### src/rtl/pc_gen_pkg.sv
// Shared types and helpers for the program-counter generator.
// Holds the FSM state encoding and the redirect-index width helper.
package pc_gen_pkg;

    typedef enum logic [1:0] {
        ST_BOOT = 2'd0,
        ST_RUN  = 2'd1,
        ST_HALT = 2'd2
    } pc_state_e;

    // A single redirect source still needs a 1-bit index port.
    function automatic int redir_idx_w(input int n);
        return (n <= 1) ? 1 : $clog2(n);
    endfunction

endpackage

### src/rtl/pc_gen_dff.sv
// Enable-capable flop with synchronous active-low reset.
// The reset value is a vector input, so it can come from a port.
module pc_gen_dff #(
    parameter int W = 1
) (
    input  logic         clk,
    input  logic         rst_n,
    input  logic         en,
    input  logic [W-1:0] rst_val,
    input  logic [W-1:0] d,
    output logic [W-1:0] q
);

    always_ff @(posedge clk) begin
        if (!rst_n) begin
            q <= rst_val;
        end else if (en) begin
            q <= d;
        end
    end

endmodule

### src/rtl/pc_gen_redir_arb.sv
// Fixed-priority redirect arbiter: the lowest asserted index wins.
// Purely combinational; produces a one-hot grant, its index and an any-valid flag.
module redir_arb
    import pc_gen_pkg::*;
#(
    parameter int NUM_REDIR = 2
) (
    input  logic [NUM_REDIR-1:0]                     valid_i,
    output logic [NUM_REDIR-1:0]                     grant_o,
    output logic [redir_idx_w(NUM_REDIR)-1:0]        idx_o,
    output logic                                     any_o
);

    localparam int IW = redir_idx_w(NUM_REDIR);

    // Scan from the top down so the last hit is the lowest index.
    always_comb begin
        grant_o = '0;
        idx_o   = '0;
        any_o   = |valid_i;
        for (int i = NUM_REDIR - 1; i >= 0; i--) begin
            if (valid_i[i]) begin
                grant_o    = '0;
                grant_o[i] = 1'b1;
                idx_o      = IW'(i);
            end
        end
    end

endmodule

### src/rtl/pc_gen.sv
// Program-counter generator with BOOT/RUN/HALT control, prioritised
// redirects, misalignment detection and a valid/ready handshake to fetch.
module pc_gen
    import pc_gen_pkg::*;
#(
    parameter int PC_WIDTH   = 32,
    parameter int INC_AMOUNT = 4,
    parameter int NUM_REDIR  = 2
) (
    input  logic                                  clk,
    input  logic                                  rst_n,
    input  logic [PC_WIDTH-1:0]                   reset_vector,
    input  logic [NUM_REDIR-1:0]                  redir_valid,
    input  logic [NUM_REDIR-1:0][PC_WIDTH-1:0]    redir_pc,
    input  logic                                  halt_req,
    input  logic                                  resume,
    input  logic                                  pc_ready,
    output logic [PC_WIDTH-1:0]                   pc_out,
    output logic                                  pc_valid,
    output logic [redir_idx_w(NUM_REDIR)-1:0]     redir_idx,
    output logic                                  redir_taken,
    output logic                                  misalign_err,
    output logic                                  halted
);

    localparam int IW = redir_idx_w(NUM_REDIR);
    localparam logic [PC_WIDTH-1:0] ALIGN_MASK = PC_WIDTH'(INC_AMOUNT - 1);
    localparam logic [PC_WIDTH-1:0] INC        = PC_WIDTH'(INC_AMOUNT);

    pc_state_e            state_q;
    pc_state_e            state_d;
    logic [1:0]           stateRaw;
    logic [PC_WIDTH-1:0]  pc_q;
    logic [PC_WIDTH-1:0]  pc_d;
    logic                 pcEn;

    logic [NUM_REDIR-1:0] grant;
    logic [IW-1:0]        winIdx;
    logic                 anyRedir;
    logic [PC_WIDTH-1:0]  target;
    logic                 misaligned;
    logic                 redirLoad;
    logic                 handshake;

    logic                 redir_taken_q;
    logic                 misalign_err_q;
    logic [IW-1:0]        redir_idx_q;

    redir_arb #(
        .NUM_REDIR (NUM_REDIR)
    ) u_arb (
        .valid_i (redir_valid),
        .grant_o (grant),
        .idx_o   (winIdx),
        .any_o   (anyRedir)
    );

    // One-hot mux of the winning target, then classify the redirect.
    always_comb begin
        target = '0;
        for (int i = 0; i < NUM_REDIR; i++) begin
            if (grant[i]) begin
                target = target | redir_pc[i];
            end
        end
        misaligned = anyRedir && ((target & ALIGN_MASK) != '0);
        redirLoad  = anyRedir && !misaligned;
        handshake  = (state_q == ST_RUN) && pc_ready;
    end

    always_comb begin
        pc_d = pc_q;
        pcEn = 1'b0;
        if (redirLoad) begin
            pc_d = target;
            pcEn = 1'b1;
        end else if (handshake) begin
            pc_d = pc_q + INC;
            pcEn = 1'b1;
        end
    end

    // A misaligned target halts from any state; halt_req beats resume in HALT.
    always_comb begin
        state_d = state_q;
        if (misaligned) begin
            state_d = ST_HALT;
        end else begin
            unique case (state_q)
                ST_BOOT: state_d = ST_RUN;
                ST_RUN:  state_d = halt_req ? ST_HALT : ST_RUN;
                ST_HALT: state_d = (!halt_req && resume) ? ST_RUN : ST_HALT;
                default: state_d = ST_BOOT;
            endcase
        end
    end

    pc_gen_dff #(.W(PC_WIDTH)) u_pc_reg (
        .clk     (clk),
        .rst_n   (rst_n),
        .en      (pcEn),
        .rst_val (reset_vector),
        .d       (pc_d),
        .q       (pc_q)
    );

    pc_gen_dff #(.W(2)) u_state_reg (
        .clk     (clk),
        .rst_n   (rst_n),
        .en      (1'b1),
        .rst_val (ST_BOOT),
        .d       (state_d),
        .q       (stateRaw)
    );

    assign state_q = pc_state_e'(stateRaw);

    always_ff @(posedge clk) begin
        if (!rst_n) begin
            redir_taken_q  <= 1'b0;
            misalign_err_q <= 1'b0;
            redir_idx_q    <= '0;
        end else begin
            redir_taken_q  <= redirLoad;
            misalign_err_q <= misaligned;
            redir_idx_q    <= winIdx;
        end
    end

    assign pc_out       = pc_q;
    assign pc_valid     = (state_q == ST_RUN);
    assign halted       = (state_q == ST_HALT);
    assign redir_taken  = redir_taken_q;
    assign misalign_err = misalign_err_q;
    assign redir_idx    = redir_idx_q;

endmodule

### config.mk
export PLATFORM = asap7
export DESIGN_NAME = pc_gen
export DESIGN_NICKNAME = d
export VERILOG_FILES = /design/src/rtl/pc_gen_pkg.sv /design/src/rtl/pc_gen_dff.sv /design/src/rtl/pc_gen_redir_arb.sv /design/src/rtl/pc_gen.sv
export SDC_FILE = /design/constraint.sdc
export NUM_CORES = 1
export LEC_CHECK = 0
export BUFFER_PORTS_ARGS = -buffer_cell BUFx4_ASAP7_75t_R
export CORE_UTILIZATION = 51
export CORNER = BC
export DETAILED_ROUTE_END_ITERATION = 12
export GPL_TIMING_DRIVEN = 0
export PLACE_DENSITY = 0.83
export SLEW_MARGIN = 10
export SYNTH_ARGS = -nofsm -noshare
export SYNTH_HDL_FRONTEND = slang
export SYNTH_SLANG_ARGS = --single-unit
### constraint.sdc
# times in ps, capacitances in fF
create_clock -name clk -period 360 [get_ports clk]
set_clock_uncertainty 20 [all_clocks]
set_input_delay 108 -clock clk [delete_from_list [all_inputs] [get_ports clk]]
set_output_delay 108 -clock clk [all_outputs]
set_load 2 [all_outputs]
==> out/summary.txt, run 1 <==
Run status = finished, final reports clean
DP Cell Count = 581
Top cells by area, synth = DFFHQNx1, BUFx2, INVx1
Synth top area share = 23.73%
Share of cells above drive strength 1 = 50.77%
Routed WL = 1405 µm
ANT cells = 0
Seq/Total Area, Yosys = 23.73%
Via Count = 4492
Routed M4 length = 210 µm
Fin nets = 623
FMAX = 3.625 GHz
Detail Placement HPWL = 1157 µm
Maximum buffer depth of the clock tree = 2
Arrival @ worst endpoint = 295 ps
Fin crit period = 275.8 ps
Actual slew at the worst max-slew pin = 59.62 ps
Setup TNS = 0 ps
Clock Pin Slew Worst Setup and Hold Paths = 26 ps
P&R area growth vs syn = 36.56%
WP data required = 379 ps
Int Power = 364.9 µW
Post-Synthesis Cells = 375
Setup Fix Bufs, Post-CTS = 0
Crit end category = register
Avg Inst Size Synth = 0.1212 µm²
Clk sinks = 37
Max cap viols = 0
Yosys warns = 1
Die Span Y = 11.44 µm
Initial core utilization = 52.70%
R2R depth = 7
Distinct cell type count of the synthesized netlist = 35
Total CTS buffers = 5
Hold/Removal Path Class = reg -> reg
Core Rows = 34
Largest net degree at the start of global routing = 11
CP Max Fanout = 10
Router iterations before antenna repair = 4
Core Area = 86.26 µm²
M3 routed WL = 667 µm
Hold Path Depth = 1
Synthesized cell area = 45.46 µm²
Logic pwr share = 47.1%
I/O pin count = 140
Max-slew headroom = 81.37%
P_leak = 37.02 nW
Sequential share of power = 38.3%
Gpl congestion = 0.6285
R2r setup slk = 96 ps
Drt initial violations = 97
Clock latency on the worst-skew pair = 40 ps
Final Hold Vio Count = 0
Vias in the first global route = 4365
Vias per std cell = 7.639
PortBufs = 138
Asr flop ratio synth = 0%
Psw = 190.6 µW
CP Launch Type = primary input
Clock power share = 14.6%
First-pass GRT wire length = 2165 µm
PostCTS Resize Cnt = 0
Residual DRC count = 0
Syn Nets = 478
Final cell count without fillers = 588
Filler cells = 530
Die width = 11.44 µm
#FFs+latches synth = 37
Ys flop type = DFFHQNx1
Tcrit/Tclk final = 76.62%
Die area = 130.9 µm²
RSZ-0062 raised after global routing = false
TritonCTS clock tree = done
M2 wire length = 438 µm
Dominant cell type by area after synthesis = DFFHQNx1
GR Util All Layers = 12.83%
WS Path Type = in -> reg
Root buffer cell = BUFx2
Avg WL per Cell = 2.389 µm
Cts hold-fix bufs = 0
Final setup viols = 0
Antenna Nets Post-Route = 0
VDD IR max = 2681 µV
Overflow after GRT = 0
Max-slew violations = 0
PwrDens = 8949 nW/µm²
Sw Ratio = 34.31%
H-Tree Depth = 2
==> cell usage after synthesis (all sizes together), types with 5 or more instances <==
cell and number:
NOR2 8, BUF 32, OR2 9, AO32 7, NAND2 6, AO21 22, AOI211 5, NOR3 8
OA222 7, OA31 6, XNOR2 5, AO22 12, OA21 13, OR3 20, AND2 20, INV 47
OA211 16, OAI22 10, DFFHQN 37, AO221 9, OAI21 11, OR4 20, AND3 16
==> path summary, 6_finish.rpt <==
path                  start        endpoint
min           u_pc_reg.q[6]   u_pc_reg.q[6]
max          redir_valid[0]   u_pc_reg.q[3]
min reg2reg   u_pc_reg.q[6]   u_pc_reg.q[6]
max reg2reg   u_pc_reg.q[6]  u_pc_reg.q[28]
==> worst max-delay path, stage by stage <==
cell and delay [ps]:
BUFx2 20, INVx1 15, BUFx2 26, AND2x2 23, BUFx2 23, AO222x2 33, OA211x2 27, OA31x2 17
==> routing by layer <==
layer / share of wire [%] / global-route usage [%] / vias up
M7: 0 / 0 / -
M6: 0 / 0 / 0
M5: 6.3 / 5.255 / 0
M4: 15 / 5.050 / 89
M3: 47 / 25.76 / 417
M2: 31 / 26.62 / 2279
M1: - / - / 1707
==> sequential cells by signal, summed over array words and instances (netlist names) <==
signal	flops
redir_idx	1
redir_taken	1
misalign_err	1
u_pc_reg.q	32
u_state_reg.q	2
==> layout by cell type, fill, tap and decap left out, types with 7 or more instances in the layout <==
cell type / Yosys / layout
NOR3x1: 8 / 8
OAI22x1: 10 / 10
OR4x1: 20 / 20
OAI21x1: 11 / 11
OR2x2: 9 / 9
AO221x1: 9 / 9
OA21x2: 13 / 13
OA222x2: 7 / 7
OR3x1: 20 / 20
BUFx4: 0 / 138
OA211x2: 16 / 16
DFFHQNx1: 37 / 37
AO32x1: 7 / 7
AND2x2: 20 / 20
NOR2x1: 8 / 8
AND3x1: 16 / 16
BUFx2: 30 / 36
INVx1: 47 / 47
AO22x1: 12 / 12
AO21x1: 22 / 22
==> cell type report <==
type | count | area, µm² | share of cell area [%]
Buffer | 32 | 2.479 | 3.992
Clock buffer | 7 | 0.5540 | 0.8924
Inverter | 47 | 2.056 | 3.311
Multi-Input combinational cell | 259 | 30.14 | 48.54
Sequential cell | 37 | 10.79 | 17.38
Tap cell | 68 | 1.983 | 3.194
Timing Repair Buffer | 138 | 14.08 | 22.69
==> power by group through the flow <==
stage | logic, mW | registers [mW] | clock network, mW
after floorplan | 0.165 | 0.213 | 0
after global placement | 0.259 | 0.217 | 0
after detailed placement | 0.261 | 0.218 | 0
after CTS | 0.261 | 0.212 | 0.0818
after global routing | 0.271 | 0.214 | 0.0856
final | 0.262 | 0.213 | 0.0814
==> cells by family after synthesis <==
| logic type | Yosys count | synth area share [%] |
|---|---|---|
| AO/OA/AOI/OAI | 137 | 39.48 |
| AND/OR/NAND/NOR | 116 | 24.70 |
| buffers and inverters | 79 | 9.974 |
| XOR/XNOR | 6 | 2.117 |
| flip-flops | 37 | 23.73 |
==> through the flow <==
step           total power [mW]  cell area (µm²)  worst slack [ps]  util (%)  hold WS [ps]
2_1_floorplan            0.3782            45.46             52.07         -         20.41
4_1_cts                  0.5552            62.08             85.46     71.97         24.38
6_report                 0.5556            62.08             84.16     71.97         25.26
3_3_place_gp             0.4759            61.53             40.67     71.33         22.90
5_1_grt                  0.5703            62.08             81.13     71.97         26.87
3_5_place_dp             0.4787            61.53             37.80     71.33         23.78
Note: power is estimated with default switching activity, not from simulation.
==> run 2: changes to the inputs <==
--- a/config.mk
+++ b/config.mk
@@ -5,12 +5,13 @@
 export SDC_FILE = /design/constraint.sdc
 export NUM_CORES = 1
 export LEC_CHECK = 0
+export ABC_AREA = 1
 export BUFFER_PORTS_ARGS = -buffer_cell BUFx4_ASAP7_75t_R
-export CORE_UTILIZATION = 51
+export CORE_UTILIZATION = 47
 export CORNER = BC
 export DETAILED_ROUTE_END_ITERATION = 12
 export GPL_TIMING_DRIVEN = 0
-export PLACE_DENSITY = 0.83
+export PLACE_DENSITY = 0.79
 export SLEW_MARGIN = 10
 export SYNTH_ARGS = -nofsm -noshare
 export SYNTH_HDL_FRONTEND = slang
==> constraint.sdc (replaced) <==
# times in ps, capacitances in fF
create_clock -name clk -period 230 [get_ports clk]
set_clock_uncertainty 20 [all_clocks]
set_input_delay 69 -clock clk [delete_from_list [all_inputs] [get_ports clk]]
set_output_delay 69 -clock clk [all_outputs]
set_load 2 [all_outputs]
==> out/summary.txt, run 2 <==
Run status = finished, final reports clean
Avg Inst Size Synth = 0.1139 µm² (-6.0%)
Most frequent cells in the layout = BUFx4, OAI21x1, INVx1
Clk sinks = 37 (unchanged)
Clock latency on the worst-skew pair = 41 ps (about the same)
PwrDens = 14600 nW/µm² (+63%)
WS Path Type = reg -> out
Multi-input logic area = 34.45 µm² (+14%)
Family with the most delay on the worst path = flip-flops
Synth cell count leaders = OAI21x1, INVx1, NAND2x1
Max-slew headroom = 84.80% (+3.4 points)
Cts hold-fix bufs = 0 (unchanged)
TritonCTS clock tree = done
VDD IR max = 4169 µV (+56%)
Tcrit/Tclk final = 98.14%
Crit end category = primary output
Hold/Removal Path Class = in -> reg
Fin nets = 686 (+10%)
WP data required = 141 ps (-238 ps)
GR Util All Layers = 10.89% (-1.9 points)
Core Area = 102.0 µm² (+18%)
Routed WL = 1326 µm (-5.6%)
I/O pin count = 140 (unchanged)
First-pass GRT wire length = 2103 µm (-2.9%)
R2R depth = 8 (+1)
DP Area = 66.02 µm² (+7.3%)
Worst reg2reg startpoint = u_pc_reg.q[2]
Drt initial violations = 52 (-46%)
Dominant cell type by area after synthesis = DFFHQNx1
Largest register by flop count = u_pc_reg.q
Root buffer cell = BUFx2
FF/Latch Area = 10.83 µm² (+0.41%)
Regs by FF count = u_pc_reg.q (32), u_state_reg.q (2)
CP Launch Type = register
Vias in the first global route = 4504 (+3.2%)
Share of cells above drive strength 1 = 38.87% (-12 points)
Total CTS buffers = 5 (unchanged)
Actual slew at the worst max-slew pin = 48.65 ps (-10.97 ps)
Clock Pin Slew Worst Setup and Hold Paths = 29 ps (+4 ps)
Arrival @ worst endpoint = 137 ps (-158 ps)
Avg WL per Cell = 2.015 µm (-16%)
Setup TNS = 0 ps (unchanged)
Overflow after GRT = 0 (unchanged)
Antenna Nets Post-Route = 0 (unchanged)
Final Hold Vio Count = 0 (unchanged)
Ys flop type = DFFHQNx1
Final hold slack = 23.74 ps (-1.513 ps)
Core Rows = 37 (+8.8%)
Detail Placement HPWL = 1126 µm (-2.7%)
FMAX = 4.430 GHz
Critical path depth = 2 (-6)
Largest net degree at the start of global routing = 13 (+2)
Router iterations before antenna repair = 3 (-1)
PortBufs = 139 (+0.72%)
Gpl congestion = 0.5786 (-7.9%)
Synthesized cell area = 49.67 µm² (+9.3%)
Distinct cell type count of the synthesized netlist = 28 (-20%)
Most common cell after layout, fill and taps aside = BUFx4
Syn Nets = 539 (+13%)
#FFs+latches synth = 37 (unchanged)
Yosys warns = 1 (unchanged)
Cells along the critical path = INVx1, BUFx4
Design area = 67.33 µm² (+8.5%)
H-Tree Depth = 2 (unchanged)
Critical Path Start = u_pc_reg.q[26]
Die width = 12.28 µm (+7.3%)
Slowest stage delay, CP = 49 ps (+17 ps)
Residual DRC count = 0 (unchanged)
Final setup viols = 0 (unchanged)
Crit path buf inv count = 2 (-2)
Count leader, synth = OAI21x1
Vias per std cell = 6.637 (-13%)
Via Count = 4367 (-2.8%)
Initial core utilization = 48.72% (-4.0 points)
Die Span Y = 12.28 µm (+7.3%)
ANT cells = 0 (unchanged)
Hold Path Depth = 2 (+1)
Post-Synthesis Cells = 436 (+16%)
P&R area growth vs syn = 35.54%
Min-delay src = reset_vector[1]
Filler cells = 597 (+13%)
Max cap viols = 0 (unchanged)
Critical-path top delay cell = DFFHQNx1
Seq/Total Area, Yosys = 21.72% (-2.0 points)
Max FFs per register = 32 (unchanged)
Synth top area share = 21.72% (-2.0 points)
Maximum buffer depth of the clock tree = 2 (unchanged)
Max-slew violations = 0 (unchanged)
RSZ-0062 raised after global routing = false
CP Max Fanout = 4 (-6)
Die area = 150.8 µm² (+15%)
Asr flop ratio synth = 0% (unchanged)
Fin crit period = 225.7 ps
Top cells by area, synth = DFFHQNx1, OAI21x1, NAND2x1
P_leak = 38.35 nW (+3.6%)
Post-layout util = 66.04% (-5.9 points)
## run 2: cell types whose count changed after synthesis, sizes merged, moves of 10 or more
cell and delta:
AOI21 +31, OAI21 +45, OAI22 -10, NAND2 +48, OA211 -16, OR4 -17, NOR2 +43, AND3 -13
OR3 -20, INV +10, AO22 +16
## run 2: logic make-up after synthesis
| kind of cell | after synthesis | share of synthesized area, % |
|---|---|---|
| xor gates and xnor gates | 7 | 2.260 |
| DFF | 37 | 21.72 |
| AOI/OAI and AO/OA | 176 | 41.06 |
| buffers and inverters | 80 | 9.774 |
| and+or+nand+nor | 136 | 25.18 |
## run 2: power breakdown
group	switching, mW	internal (mW)	leakage [nW]
Clock	0.0925	0.0639	0.544
Sequential	0.0508	0.296	5.79
Combinational	0.238	0.242	32.0
## run 2: path summary, 6_finish.rpt
check / end / slack [ps]
worst max-delay path: pc_out[26] / 4
worst min-delay path: u_pc_reg.q[1] / 24
worst max register to register: u_pc_reg.q[16] / 9
worst min register to register: u_pc_reg.q[5] / 25
## run 2: timing repair
action | CTS | global route
endpoints found under the setup margin | 5 | 8
hold endpoints to repair | 0 | 0
setup buffers | 0 | 1
resized for setup | 4 | 6
## run 2: per-layer routing
layer	part of all wire (%)	vias to the layer above	wire, µm	global-route usage (%)
M5	4.7	0	62	3.189
M6	0	0	0	0
M4	12	62	155	4.573
M2	36	2266	476	22.62
M1	-	1763	-	-
M3	48	276	631	22.57
M7	0	-	0	0
## run 2: worst register-to-register path, stage delays in order, from the launching register on
cell and delay [ps]:
DFFHQNx2 53, NOR2x2 22, NAND3x2 24, NOR2x1 21, NAND2x2 19, INVx1 17
AOI21x1 14, OAI21x1 11, AOI21x1 9
## run 2: final cells by class
class | instances | area share [%]
clock buffer | 6 | 0.8878
clock inverter | 2 | 0.2165
multi-input combinational | 319 | 51.17
tap | 74 | 3.205
buffer | 23 | 3.313
timing repair buffer | 140 | 21.20
inverter | 57 | 3.919
sequential | 37 | 16.09
## run 2: per-stage QoR
step	worst slack [ps]	power, mW	cells
floorplan	6.134	0.6627	436
global placement	-30.36	0.8250	649
detailed placement	-31.88	0.8283	649
CTS	2.000	0.9793	657
global route	0.2377	1.013	658
finish	4.283	0.9830	658
==> run 3: changes to the inputs <==
--- a/config.mk
+++ b/config.mk
@@ -7,11 +7,12 @@
 export LEC_CHECK = 0
 export ABC_AREA = 1
 export BUFFER_PORTS_ARGS = -buffer_cell BUFx4_ASAP7_75t_R
-export CORE_UTILIZATION = 47
+export CORE_ASPECT_RATIO = 1.75
+export CORE_UTILIZATION = 55
 export CORNER = BC
 export DETAILED_ROUTE_END_ITERATION = 12
 export GPL_TIMING_DRIVEN = 0
-export PLACE_DENSITY = 0.79
+export PLACE_DENSITY = 0.95
 export SLEW_MARGIN = 10
 export SYNTH_ARGS = -nofsm -noshare
 export SYNTH_HDL_FRONTEND = slang
==> constraint.sdc (replaced) <==
# times in ps, capacitances in fF
create_clock -name clk -period 275 [get_ports clk]
set_clock_uncertainty 20 [all_clocks]
set_input_delay 82.5 -clock clk [delete_from_list [all_inputs] [get_ports clk]]
set_output_delay 82.5 -clock clk [all_outputs]
set_load 2 [all_outputs]
==> out/summary.txt, run 3 (synthesis gave the netlist of run 2 again) <==
Vias in the first global route = 4747 (+5.4%)
I/O pin count = 140 (unchanged)
Largest register by flop count = u_pc_reg.q
Via Count = 4570 (+4.6%)
P_leak = 37.73 nW (-1.6%)
Die area = 133.8 µm² (-11%)
PwrDens = 12190 nW/µm² (-17%)
Run status = finished, final reports clean
Vias per std cell = 6.770 (+2.0%)
Routing usage on M4 = 3.720% (-0.85 points)
WP data required = 173 ps (+32 ps)
Root buffer cell = BUFx4
Router iterations before antenna repair = 4 (+1)
GR Util All Layers = 13.11% (+2.2 points)
Setup TNS = 0 ps (unchanged)
Fin nets = 685 (-0.15%)
DP Worst Slack = 0.7840 ps (+32.66 ps)
Avg WL per Cell = 2.093 µm (+3.9%)
Drt initial violations = 59 (+13%)
Overflow after GRT = 0 (unchanged)
VDD IR max = 4019 µV (-3.6%)
Max FFs per register = 32 (unchanged)
Setup WS post-layout = 32.43 ps (+28.15 ps)
RSZ-0062 raised after global routing = false
P&R area growth vs syn = 35.43% (about the same)
Crit end category = primary output
Core Area = 88.53 µm² (-13%)
Hold/Removal Path Class = reg -> reg
First-pass GRT wire length = 2203 µm (+4.8%)
PortBufs = 139 (unchanged)
Routed WL = 1413 µm (+6.6%)
CP Launch Type = register
Antenna Nets Post-Route = 0 (unchanged)
ANT cells = 0 (unchanged)
Top Usage Layer GRT = M3
H-Tree Depth = 2 (unchanged)
M2 wire length = 379 µm (-20%)
Share of cells above drive strength 1 = 37.05% (-1.8 points)
Fin crit period = 242.6 ps
Arrival @ worst endpoint = 140 ps (+3 ps)
Setup Fix Bufs, Post-CTS = 0 (unchanged)
Detail Placement HPWL = 1214 µm (+7.8%)
TritonCTS clock tree = done
Actual slew at the worst max-slew pin = 49.93 ps (+1.276 ps)
Die Span Y = 14.57 µm (+19%)
M3 Usage GRT = 32.26% (+9.7 points)
Die width = 9.183 µm (-25%)
Final Hold Vio Count = 0 (unchanged)
Residual DRC count = 0 (unchanged)
Max-slew violations = 0 (unchanged)
PostCTS Resize Cnt = 0 (-4)
Core Rows = 46 (+24%)
Gpl congestion = 0.5957 (+3.0%)
GR Util M2 = 20.04% (-2.6 points)
Clock latency on the worst-skew pair = 42 ps (about the same)
M3 routed WL = 806 µm (+28%)
CP Max Fanout = 5 (+1)
Largest net degree at the start of global routing = 11 (-2)
Total CTS buffers = 5 (unchanged)
Max cap viols = 0 (unchanged)
Tcrit/Tclk final = 88.21%
Clk sinks = 37 (unchanged)
Regs by FF count = u_pc_reg.q (32), u_state_reg.q (2)
WS Path Type = reg -> out
Maximum buffer depth of the clock tree = 2 (unchanged)
Most frequent cells in the layout = BUFx4, OAI21x1, INVx1, NAND2x1, NOR2x1
Routed M4 length = 108 µm (-30%)
Max-slew headroom = 84.40% (-0.40 points)
Initial core utilization = 56.11% (+7.4 points)
Cts hold-fix bufs = 0 (unchanged)
FMAX = 4.123 GHz
Most common cell after layout, fill and taps aside = BUFx4
Clock Pin Slew Worst Setup and Hold Paths = 17 ps (-13 ps)
Final setup viols = 0 (unchanged)
-- run 3: path summary, 6_finish.rpt --
kind,slack (ps),end,cells past startpoint,from
min,24,u_pc_reg.q[1],2,u_pc_reg.q[1]
min reg2reg,24,u_pc_reg.q[1],2,u_pc_reg.q[1]
max,32,pc_out[15],3,u_pc_reg.q[15]
max reg2reg,39,u_pc_reg.q[20],8,u_pc_reg.q[2]
-- run 3: through the flow --
step / power [mW] / util (%) / hold slack (ps) / area (µm²) / std cells
5_1_grt: 0.8407 / 75.99 / 26.10 / 67.27 / 675
4_1_cts: 0.8179 / 75.99 / 24.21 / 67.27 / 675
2_1_floorplan: 0.5543 / - / 22.13 / 49.67 / 436
3_5_place_dp: 0.6951 / 75.16 / 23.57 / 66.54 / 667
3_3_place_gp: 0.6898 / 75.16 / 23.39 / 66.54 / 667
6_report: 0.8201 / 75.99 / 24.41 / 67.27 / 675
-- run 3: power by group --
part	switching (mW)	internal, mW
clock	0.0713	0.0576
combinational	0.198	0.201
sequential	0.0446	0.247
total	0.314	0.506
-- run 3: layer usage --
| layer | share of wire, % | vias up |
|---|---|---|
| M3 | 57 | 325 |
| M4 | 7.6 | 108 |
| M2 | 27 | 2375 |
| M7 | 0 | - |
| M6 | 0 | 0 |
| M5 | 8.4 | 0 |
| M1 | - | 1762 |
-- run 3: critical path: stages (launching register included) --
cell	delay [ps]
DFFHQNx1	37
BUFx2	20
INVx1	16
BUFx4	24
-- run 3: final cells by class --
type	instances	area, µm²
flip-flops and latches	37	10.79
clock buffers	8	0.7290
plain buffers	23	2.231
fillers	423	21.26
repair buffers	139	14.19
inverters	57	2.624
multi-input cells	319	34.03
well taps	92	2.683
